==> src/rtl/mux_scan_nx1.sv <==
// N-to-1 bit mux with registered output, manual or auto-scan channel select and a channel-change strobe.
// Optional macro MUX_SYNC_EN inserts a two-flop synchronizer on each used data input.
module mux_scan_nx1 #(
    parameter int NUM_CH   = 8,
    parameter int SCAN_DIV = 4
) (
    input  logic       clk,
    input  logic       rst_n,
    input  logic       ena,
    input  logic [7:0] ui_in,
    input  logic [7:0] uio_in,
    output logic [7:0] uo_out,
    output logic [7:0] uio_out,
    output logic [7:0] uio_oe
);
    localparam int         SEL_W    = $clog2(NUM_CH);
    localparam logic [7:0] DIV_LAST = 8'(SCAN_DIV - 1);

    logic [SEL_W-1:0]  idx_q, idx_d;
    logic [7:0]        div_cnt_q, div_cnt_d;
    logic              y_q, y_d;
    logic              chg_q, chg_d;
    logic              mode_q, mode_d;
    logic [NUM_CH-1:0] data;

    logic              auto_mode, hold;
    logic [SEL_W-1:0]  man_sel;

    assign auto_mode = uio_in[4];
    assign hold      = uio_in[5];
    assign man_sel   = uio_in[SEL_W-1:0];

`ifdef MUX_SYNC_EN
    logic [NUM_CH-1:0] sync1_q, sync1_d;
    logic [NUM_CH-1:0] sync2_q, sync2_d;

    always_comb begin
        sync1_d = ui_in[NUM_CH-1:0];
        sync2_d = sync1_q;
    end

    always_ff @(posedge clk) begin
        if (!rst_n) begin
            sync1_q <= '0;
            sync2_q <= '0;
        end else begin
            sync1_q <= sync1_d;
            sync2_q <= sync2_d;
        end
    end

    assign data = sync2_q;
`else
    assign data = ui_in[NUM_CH-1:0];
`endif

    // A manual->auto transition restarts the dwell counter even when hold is set.
    always_comb begin
        idx_d     = idx_q;
        div_cnt_d = div_cnt_q;
        mode_d    = auto_mode;
        if (!auto_mode) begin
            idx_d     = man_sel;
            div_cnt_d = 8'd0;
        end else if (!mode_q) begin
            div_cnt_d = 8'd0;
        end else if (!hold) begin
            if (div_cnt_q == DIV_LAST) begin
                div_cnt_d = 8'd0;
                idx_d     = idx_q + SEL_W'(1);
            end else begin
                div_cnt_d = div_cnt_q + 8'd1;
            end
        end
        y_d   = data[idx_q];
        chg_d = (idx_d != idx_q);
    end

    always_ff @(posedge clk) begin
        if (!rst_n) begin
            idx_q     <= '0;
            div_cnt_q <= 8'd0;
            y_q       <= 1'b0;
            chg_q     <= 1'b0;
            mode_q    <= 1'b0;
        end else begin
            idx_q     <= idx_d;
            div_cnt_q <= div_cnt_d;
            y_q       <= y_d;
            chg_q     <= chg_d;
            mode_q    <= mode_d;
        end
    end

    assign uo_out  = {3'b000, chg_q, 3'(idx_q), y_q};
    assign uio_out = 8'h00;
    assign uio_oe  = 8'h00;

    logic unused_ok;
    assign unused_ok = &{1'b0, ena, uio_in, ui_in};

endmodule

==> config.mk <==
export PLATFORM = ihp-sg13g2
export DESIGN_NAME = mux_scan_nx1
export DESIGN_NICKNAME = d
export VERILOG_FILES = /design/src/rtl/mux_scan_nx1.sv
export SDC_FILE = /design/constraint.sdc
export NUM_CORES = 1
export LEC_CHECK = 0
export BUFFER_PORTS_ARGS = -buffer_cell sg13g2_buf_1
export CELL_PAD_IN_SITES_DETAIL_PLACEMENT = 1
export CELL_PAD_IN_SITES_GLOBAL_PLACEMENT = 1
export CORE_MARGIN = 18
export CORE_UTILIZATION = 32
export DETAILED_ROUTE_END_ITERATION = 8
export HOLD_SLACK_MARGIN = 0.06
export PLACE_DENSITY_LB_ADDON = 0.1
export SYNTH_ARGS = -nofsm -noshare
export SYNTH_HDL_FRONTEND = slang
export SYNTH_SLANG_ARGS = --single-unit
==> constraint.sdc <==
create_clock -name clk -period 0.85 [get_ports clk]
set_input_delay 0.1275 -clock clk [delete_from_list [all_inputs] [get_ports clk]]
set_output_delay 0.1275 -clock clk [all_outputs]
set_load 0.005 [all_outputs]
==> results of run 1 <==
worst paths after layout:
| check | cells past startpoint | end | start |
|---|---|---|---|
| setup / recovery | 5 | idx_q[2]$_SDFF_PN0_ | div_cnt_q[7]$_SDFFE_PN0N_ |
| hold reg to reg | 2 | div_cnt_q[0]$_SDFFE_PN0N_ | div_cnt_q[0]$_SDFFE_PN0N_ |
| setup reg to reg | 5 | idx_q[2]$_SDFF_PN0_ | div_cnt_q[7]$_SDFFE_PN0N_ |
| hold / removal | 2 | mode_q$_SDFF_PN0_ | uio_in[4] |
worst max-delay path: stages, from the launching register on:
cell	delay, ns
dfrbpq_1	0.20
or4_1	0.24
buf_4	0.10
nor4_2	0.11
xnor2_1	0.12
a21oi_1	0.07
sequential cells by signal, summed over array words and instances (netlist names):
signal and cells:
chg_q 1, y_q 1, mode_q 1, idx_q 3, div_cnt_q 8
cells in the mapped netlist:
cell	n
buf_2	1
tiehi	1
and2_1	3
dfrbpq_1	14
tielo	1
nor2b_1	3
o21ai_1	5
xnor2_1	6
nor4_2	1
nor2b_2	1
nor4_1	3
or3_1	1
xor2_1	5
nand3b_1	1
inv_1	3
nor2_1	6
mux4_1	2
nand4_1	1
nor3_1	2
or4_1	1
buf_1	21
or2_1	1
a21oi_1	6
nand2b_1	1
nand3_1	3
nand2_1	4
power breakdown:
group          switching, uW  total (uW)  internal, uW
Sequential              9.23         911           902
Combinational           59.3         112          52.8
Clock                    134         219          84.3
Total                    203        1240          1040
logic make-up (layout without fill, tap and decap cells):
| logic type | count (synthesis) | in the layout |
|---|---|---|
| xor gates and xnor gates | 11 | 11 |
| DFF | 14 | 14 |
| other | 2 | 33 |
| and+or+nand+nor | 32 | 32 |
| buffers and inverters | 25 | 50 |
| muxes | 2 | 2 |
| AOI/OAI and AO/OA | 11 | 11 |
repair_timing:
| item | 4_1_cts | 5_1_grt |
|---|---|---|
| gates resized for setup | 3 | 6 |
| setup buffers | 1 | 2 |
| pin swaps | 2 | 4 |
| setup endpoints to repair | 8 | 12 |
layout make-up:
| type | instances | area, um2 | area share |
|---|---|---|---|
| Multi-Input combinational cell | 56 | 673 | 0.336 |
| Sequential cell | 14 | 689 | 0.344 |
| Clock buffer | 4 | 34.5 | 0.0172 |
| Timing Repair Buffer | 43 | 352 | 0.176 |
| Inverter | 3 | 16.3 | 0.00814 |
| Tie cell | 33 | 240 | 0.119 |
stage by stage:
stage               worst slack [ns]  cells
floorplan                    -0.0454    128
global placement              -0.118    146
detailed placement            -0.141    146
CTS                           -0.107    151
global route                  -0.167    153
finish                       -0.0984    153
routing by layer:
metal / wire length [um] / up-vias / global-route usage / share of wire
Metal5: 0 / - / 0 / 0
Metal4: 51 / 0 / 0 / 0.017
Metal3: 1320 / 6 / 0.0625 / 0.43
Metal2: 1680 / 313 / 0.104 / 0.55
Metal1: - / 396 / - / -
==> flow_summary.yaml, run 1 <==
run_status:
  violations: "setup timing"
  outcome: "finished, violations left"
sta:
  skew_ns: 0.00445
  fin_ws_ns: -0.0984
  timing.final.crit_share: 1.12
  maxSlewViolCount: 0
  setup_viol: 8
  max_slew_margin: 0.925
  hold_viol: 0
  drv_fanout: 0
  fin_setup_tns_ns: -0.428
  rsz0062_at_grt: "yes"
  fmax_mhz: 1050
  worst_slew_pin_slew_ns: 0.188
  holdWs_ns: 0.113
  period_needed_ns: 0.948
drt:
  ant_nets: 0
  drc: 0
  drt_iter0_drc: 29
  firstDrtPassIters: 4
  finalWirelength_mm: 3.05
  avgViaCountPerCell: 4.67
  vias: 715
  routedWlPerCell_um: 19.9
critical_path:
  cp.arrival_ns: 1.02
  end_kind: "flop"
  crit_fanout: 3
  cp-start-kind: "flop"
  cp.required_ns: 0.92
  r2r_setup_slack_ns: -0.1
  critPathKind: "reg2reg"
synth:
  yosys_register_bits: 14
  yosys.area_share.simple: 0.203
  synth_mux_area_frac: 0.0501
  syn_inst: 97
  syn_area_mm2: 0.00152
  synth_cell_types: 26
  ys_top_cells_by_area: "dfrbpq_1, buf_1, xnor2_1"
  synth_top_area_cell: "dfrbpq_1"
  yosys.area.top_type_share: 0.451
  synth_seq_area_share: 0.451
  synth_compound_area_frac: 0.0656
  synth_comb_area_leader: "simple AND/OR/NAND/NOR gates"
  synthXorXnorAreaFrac: 0.105
  yosys_warnings: 1
  synth_area_per_cell_um2: 15.7
final_layout:
  syn_to_final_growth_pct: 31.7
  design_area_mm2: 0.00200
  drive_gt1_frac: 0.118
  final_nets: 173
  n_fill_cell: 350
  final_util: 0.429
  layout_common_cells: "buf_1, tielo, tiehi"
  antennaDiodeCount: 0
  layout_commonest_cell: "buf_1"
cts:
  htree_num_levels: 1
  hold_buffers: 0
  clock-sinks: 14
  cts_tree: "done"
  root_buffer: "buf_2"
  cts_buffers: 3
  cts_buffer_depth: 2
  clk_pin_slew_worst_paths_ns: 0.08
  clock_latency_ns: 0.18
power:
  p_leak_uw: 0.157
  vdd_drop_max_v: 0.00376
  power_uw: 1240
  powerDensity_mw_per_mm2: 620
job:
  timing.max_cap.violations: 0
floorplanning:
  core_mm2: 0.00467
  rows: 18
  ioPinCount: 43
  start_util: 0.326
  nWellTaps: 0
  dieArea_mm2: 0.0110
  dieWidth_um: 105
  die_h_um: 105
placed_design:
  gp_congestion: 0.492
  post_dp_cell_area_mm2: 0.00189
  hpwl_mm: 2.55
  portBuffers: 19
global_route:
  grt_pass1_vias: 813
  grt_pass1_wl_mm: 4.90
  grt_max_degree: 9
  antenna_found_initial: 0
  grtUsageTotal: 0.0403
  grt-ovfl-total: 0
hold_path:
  hp-class: "in2reg"
(Power assumes the default switching activity.)
==> run 2: changes to the inputs <==
Settings changed: RECOVER_POWER set to 100.
==> run 2 against run 1 <==
Effect of this change: the flow still finishes with violations (setup timing); routed wire length is the same; power is essentially flat; global-route usage is the same; first-iteration DRC count shrank 3.4%; critical endpoint unchanged.
==> flow_summary.yaml, run 2 (synthesized netlist as in run 1, its figures left out) <==
final_layout:
  drive_gt1_frac: 0.105
  multi_input_area_um2: 673
  syn_to_final_growth_pct: 31.5
  layout.cells.non_filler: 153
  reg_top3: "div_cnt_q x8, idx_q x3"
  final_nets: 173
  n_fill_cell: 350
  ff_latch_area_um2: 689
  top_register: "div_cnt_q"
  layout_commonest_cell: "buf_1"
  layout_common_cells: "buf_1, tielo, tiehi"
  antennaDiodeCount: 0
  largest_register_ffs: 8
critical_path:
  cp.arrival_ns: 1.02
  crit_fanout: 3
  cp.required_ns: 0.92
  crit_slowest_cell: "or4_1"
  critPathKind: "reg2reg"
  cp_cell_sequence: "or4_1 -> buf_4 -> nor4_2 -> xnor2_1 -> a21oi_1"
  end_kind: "flop"
  path_delay_family: "simple AND/OR/NAND/NOR gates"
  cp-start-kind: "flop"
  worstPathBufferInverterCount: 1
  max_stage_delay_ns: 0.24
sta:
  fmax_mhz: 1050
  maxSlewViolCount: 0
  period_needed_ns: 0.948
  setup_viol: 8
  rsz0062_at_grt: "yes"
  hold_viol: 0
  drv_fanout: 0
  skew_ns: 0.00456
  timing.final.crit_share: 1.12
  fin_ws_ns: -0.0982
  max_slew_margin: 0.925
  fin_setup_tns_ns: -0.437
  worst_slew_pin_slew_ns: 0.189
global_route:
  grtUsageTotal: 0.0403
  grt-ovfl-total: 0
  grt_pass1_vias: 813
  antenna_found_initial: 0
  grt_max_degree: 9
  grt_pass1_wl_mm: 4.90
power:
  powerDensity_mw_per_mm2: 620
  p_leak_uw: 0.157
  vdd_drop_max_v: 0.00376
cts:
  cts_tree: "done"
  cts_buffers: 3
  clock_latency_ns: 0.18
  clk_pin_slew_worst_paths_ns: 0.08
  clock-sinks: 14
  hold_buffers: 0
  htree_num_levels: 1
  cts_buffer_depth: 2
  root_buffer: "buf_2"
floorplanning:
  nWellTaps: 0
  core_mm2: 0.00467
  start_util: 0.326
  dieWidth_um: 105
  rows: 18
  die_h_um: 105
  ioPinCount: 43
  dieArea_mm2: 0.0110
drt:
  drt_iter0_drc: 28
  wl_metal3_mm: 1.33
  routedWlPerCell_um: 19.9
  vias: 724
  dr_wl_metal4_um: 52
  wl_metal2_mm: 1.67
  firstDrtPassIters: 4
  avgViaCountPerCell: 4.73
  finalWirelength_mm: 3.05
  drc: 0
  ant_nets: 0
run_status:
  violations: "setup timing"
  outcome: "finished, violations left"
placed_design:
  hpwl_mm: 2.55
  gp_congestion: 0.492
  portBuffers: 19
  place_inst: 146
hold_path:
  hp-class: "in2reg"
job:
  timing.max_cap.violations: 0
## run 2: changes by cell type in the layout (fill, tap and decap cells not counted)
cell and delta:
buf_2 -2, buf_1 +2
## run 2: through the flow
stage / area (um2) / util / hold slack, ns / setup slack, ns / power, uW
floorplan: 1750 / - / 0.215 / -0.0454 / 1010
global placement: 1890 / 0.404 / 0.302 / -0.118 / 1040
detailed placement: 1890 / 0.404 / 0.312 / -0.141 / 1040
CTS: 1960 / 0.419 / 0.111 / -0.107 / 1250
global route: 2000 / 0.429 / 0.103 / -0.167 / 1290
finish: 2000 / 0.429 / 0.113 / -0.0982 / 1240
## run 2: layout make-up
class,instances,share of cell area
timing repair buffer,43,0.174
sequential,14,0.345
multi-input combinational,56,0.336
clock buffer,4,0.0172
tie,33,0.120
inverter,3,0.00816
## run 2: timing repair
| action | CTS | global route |
|---|---|---|
| setup buffers | 1 | 2 |
| resized for setup | 3 | 6 |
| pin swaps | 2 | 4 |
| setup endpoints to repair | 8 | 12 |
| gates cloned | 0 | 0 |
## run 2: metal layers
metal / track usage / share of wire
Metal5: 0 / 0
Metal4: 0 / 0.017
Metal3: 0.0625 / 0.44
Metal2: 0.104 / 0.55
## run 2: worst paths after layout
| kind | startpoint | end | slack [ns] | cells past startpoint |
|---|---|---|---|---|
| max | div_cnt_q[7]$_SDFFE_PN0N_ | idx_q[2]$_SDFF_PN0_ | -0.1 | 5 |
| min | uio_in[4] | mode_q$_SDFF_PN0_ | 0.11 | 2 |
| max reg2reg | div_cnt_q[7]$_SDFFE_PN0N_ | idx_q[2]$_SDFF_PN0_ | -0.1 | 5 |
| min reg2reg | div_cnt_q[0]$_SDFFE_PN0N_ | div_cnt_q[0]$_SDFFE_PN0N_ | 0.33 | 2 |
## run 2: report_power, final
part	switching, uW	internal, uW
registers	9.21	902
clock network	134	84.3
logic	59.3	51.9
==> run 3: changes to the inputs <==
Settings changed: CORE_UTILIZATION 32 to 30, GPL_ROUTABILITY_DRIVEN set to 0.
==> run 3 against run 2 <==
Effect of this change: the run still ends with setup timing unresolved; clock skew shrank 0.0028 ns; largest cell class unchanged; register-to-register slack got worse by 0.02 ns; power is 6.0% higher; critical path type unchanged.
==> flow_summary.yaml, run 3 (synthesized netlist as in run 1, its figures left out) <==
run_status:
  outcome: "finished, violations left"
  violations: "setup timing"
floorplanning:
  nWellTaps: 0
  core_mm2: 0.00480
  die_h_um: 107
  rows: 18
  ioPinCount: 43
  dieArea_mm2: 0.0115
  dieWidth_um: 107
  start_util: 0.317
drt:
  drt_iter0_drc: 9
  routedWlPerCell_um: 20.3
  avgViaCountPerCell: 4.49
  finalWirelength_mm: 3.13
  ant_nets: 0
  drc: 0
  vias: 691
  firstDrtPassIters: 4
sta:
  worst_slew_pin_slew_ns: 0.189
  fin_ws_ns: -0.123
  maxSlewViolCount: 0
  period_needed_ns: 0.973
  setup_viol: 8
  fmax_mhz: 1030
  timing.final.crit_share: 1.14
  drv_fanout: 0
  hold_viol: 0
  rsz0062_at_grt: "yes"
  max_slew_margin: 0.925
  skew_ns: 0.00176
final_layout:
  multi_input_area_um2: 677
  final_nets: 174
  n_fill_cell: 366
  ff_latch_area_um2: 688
  antennaDiodeCount: 0
  drive_gt1_frac: 0.0909
  reg_top3: "div_cnt_q x8, idx_q x3"
  syn_to_final_growth_pct: 32.9
  layout_commonest_cell: "buf_1"
  top_register: "div_cnt_q"
  largest_register_ffs: 8
  layout_common_cells: "buf_1, tielo, tiehi"
  final_util: 0.421
global_route:
  grt_pass1_wl_mm: 4.75
  grt-ovfl-total: 0
  grtUsageTotal: 0.0393
  grt_max_degree: 9
  grt_pass1_vias: 792
  antenna_found_initial: 0
hold_path:
  hold_depth: 2
  hp-class: "in2reg"
power:
  vdd_drop_max_v: 0.00200
  power_uw: 1320
  p_leak_uw: 0.162
  powerDensity_mw_per_mm2: 651
critical_path:
  r2r_setup_slack_ns: -0.12
  end_kind: "flop"
  cp-start-kind: "flop"
  critPathKind: "reg2reg"
  crit_fanout: 4
  cp.arrival_ns: 1.03
  reg2reg_depth: 5
  cp.required_ns: 0.91
placed_design:
  portBuffers: 19
  hpwl_mm: 2.55
cts:
  cts_buffers: 3
  hold_buffers: 0
  htree_num_levels: 1
  clock_latency_ns: 0.18
  cts_tree: "done"
  clock-sinks: 14
  clk_pin_slew_worst_paths_ns: 0.05
  cts_buffer_depth: 2
  root_buffer: "buf_4"
job:
  timing.max_cap.violations: 0
-- run 3: metal layers --
| layer | track usage | wire, um | vias up |
|---|---|---|---|
| Metal4 | 0 | 0 | 0 |
| Metal2 | 0.106 | 1840 | 292 |
| Metal1 | - | - | 399 |
| Metal3 | 0.0570 | 1290 | 0 |
| Metal5 | 0 | 0 | - |
-- run 3: worst max-delay path, cell delays in order (launching register included) --
cell and delay [ns]:
dfrbpq_1 0.18, or4_1 0.25, buf_1 0.10, nor4_2 0.12, xnor2_1 0.12, a21oi_1 0.08
-- run 3: where the power goes --
group | internal [uW] | switching [uW] | total [uW]
Combinational | 52.4 | 60.0 | 112
Clock | 144 | 142 | 286
Sequential | 908 | 9.41 | 918
Total | 1100 | 211 | 1320
-- run 3: worst paths after layout --
kind | endpoint | from
worst max-delay path | idx_q[1]$_SDFF_PN0_ | div_cnt_q[4]$_SDFFE_PN0N_
worst min-delay path | mode_q$_SDFF_PN0_ | rst_n
worst max register to register | idx_q[1]$_SDFF_PN0_ | div_cnt_q[4]$_SDFFE_PN0N_
worst min register to register | div_cnt_q[3]$_SDFFE_PN0N_ | div_cnt_q[3]$_SDFFE_PN0N_
-- run 3: what timing repair did --
action / CTS / global route
pin swaps: 5 / 6
setup endpoints to repair: 8 / 10
setup buffers: 4 / 1
gates resized for setup: 3 / 6
cloned: 0 / 0
-- run 3: per-stage QoR --
stage | hold slack (ns) | TNS, ns | cell area [um2] | instances | setup slack [ns]
after floorplan | 0.215 | -0.109 | 1750 | 128 | -0.0454
after global placement | 0.316 | -0.462 | 1890 | 146 | -0.0977
after detailed placement | 0.316 | -0.590 | 1890 | 146 | -0.105
after CTS | 0.123 | -0.553 | 2000 | 154 | -0.0850
after global routing | 0.113 | -1.06 | 2020 | 154 | -0.176
final | 0.122 | -0.501 | 2020 | 154 | -0.123
-- run 3: final cells by class --
cell class / count / share of cell area
timing repair buffer: 44 / 0.174
clock buffer: 4 / 0.0251
sequential: 14 / 0.340
tie: 33 / 0.118
multi-input combinational: 56 / 0.335
inverter: 3 / 0.00807
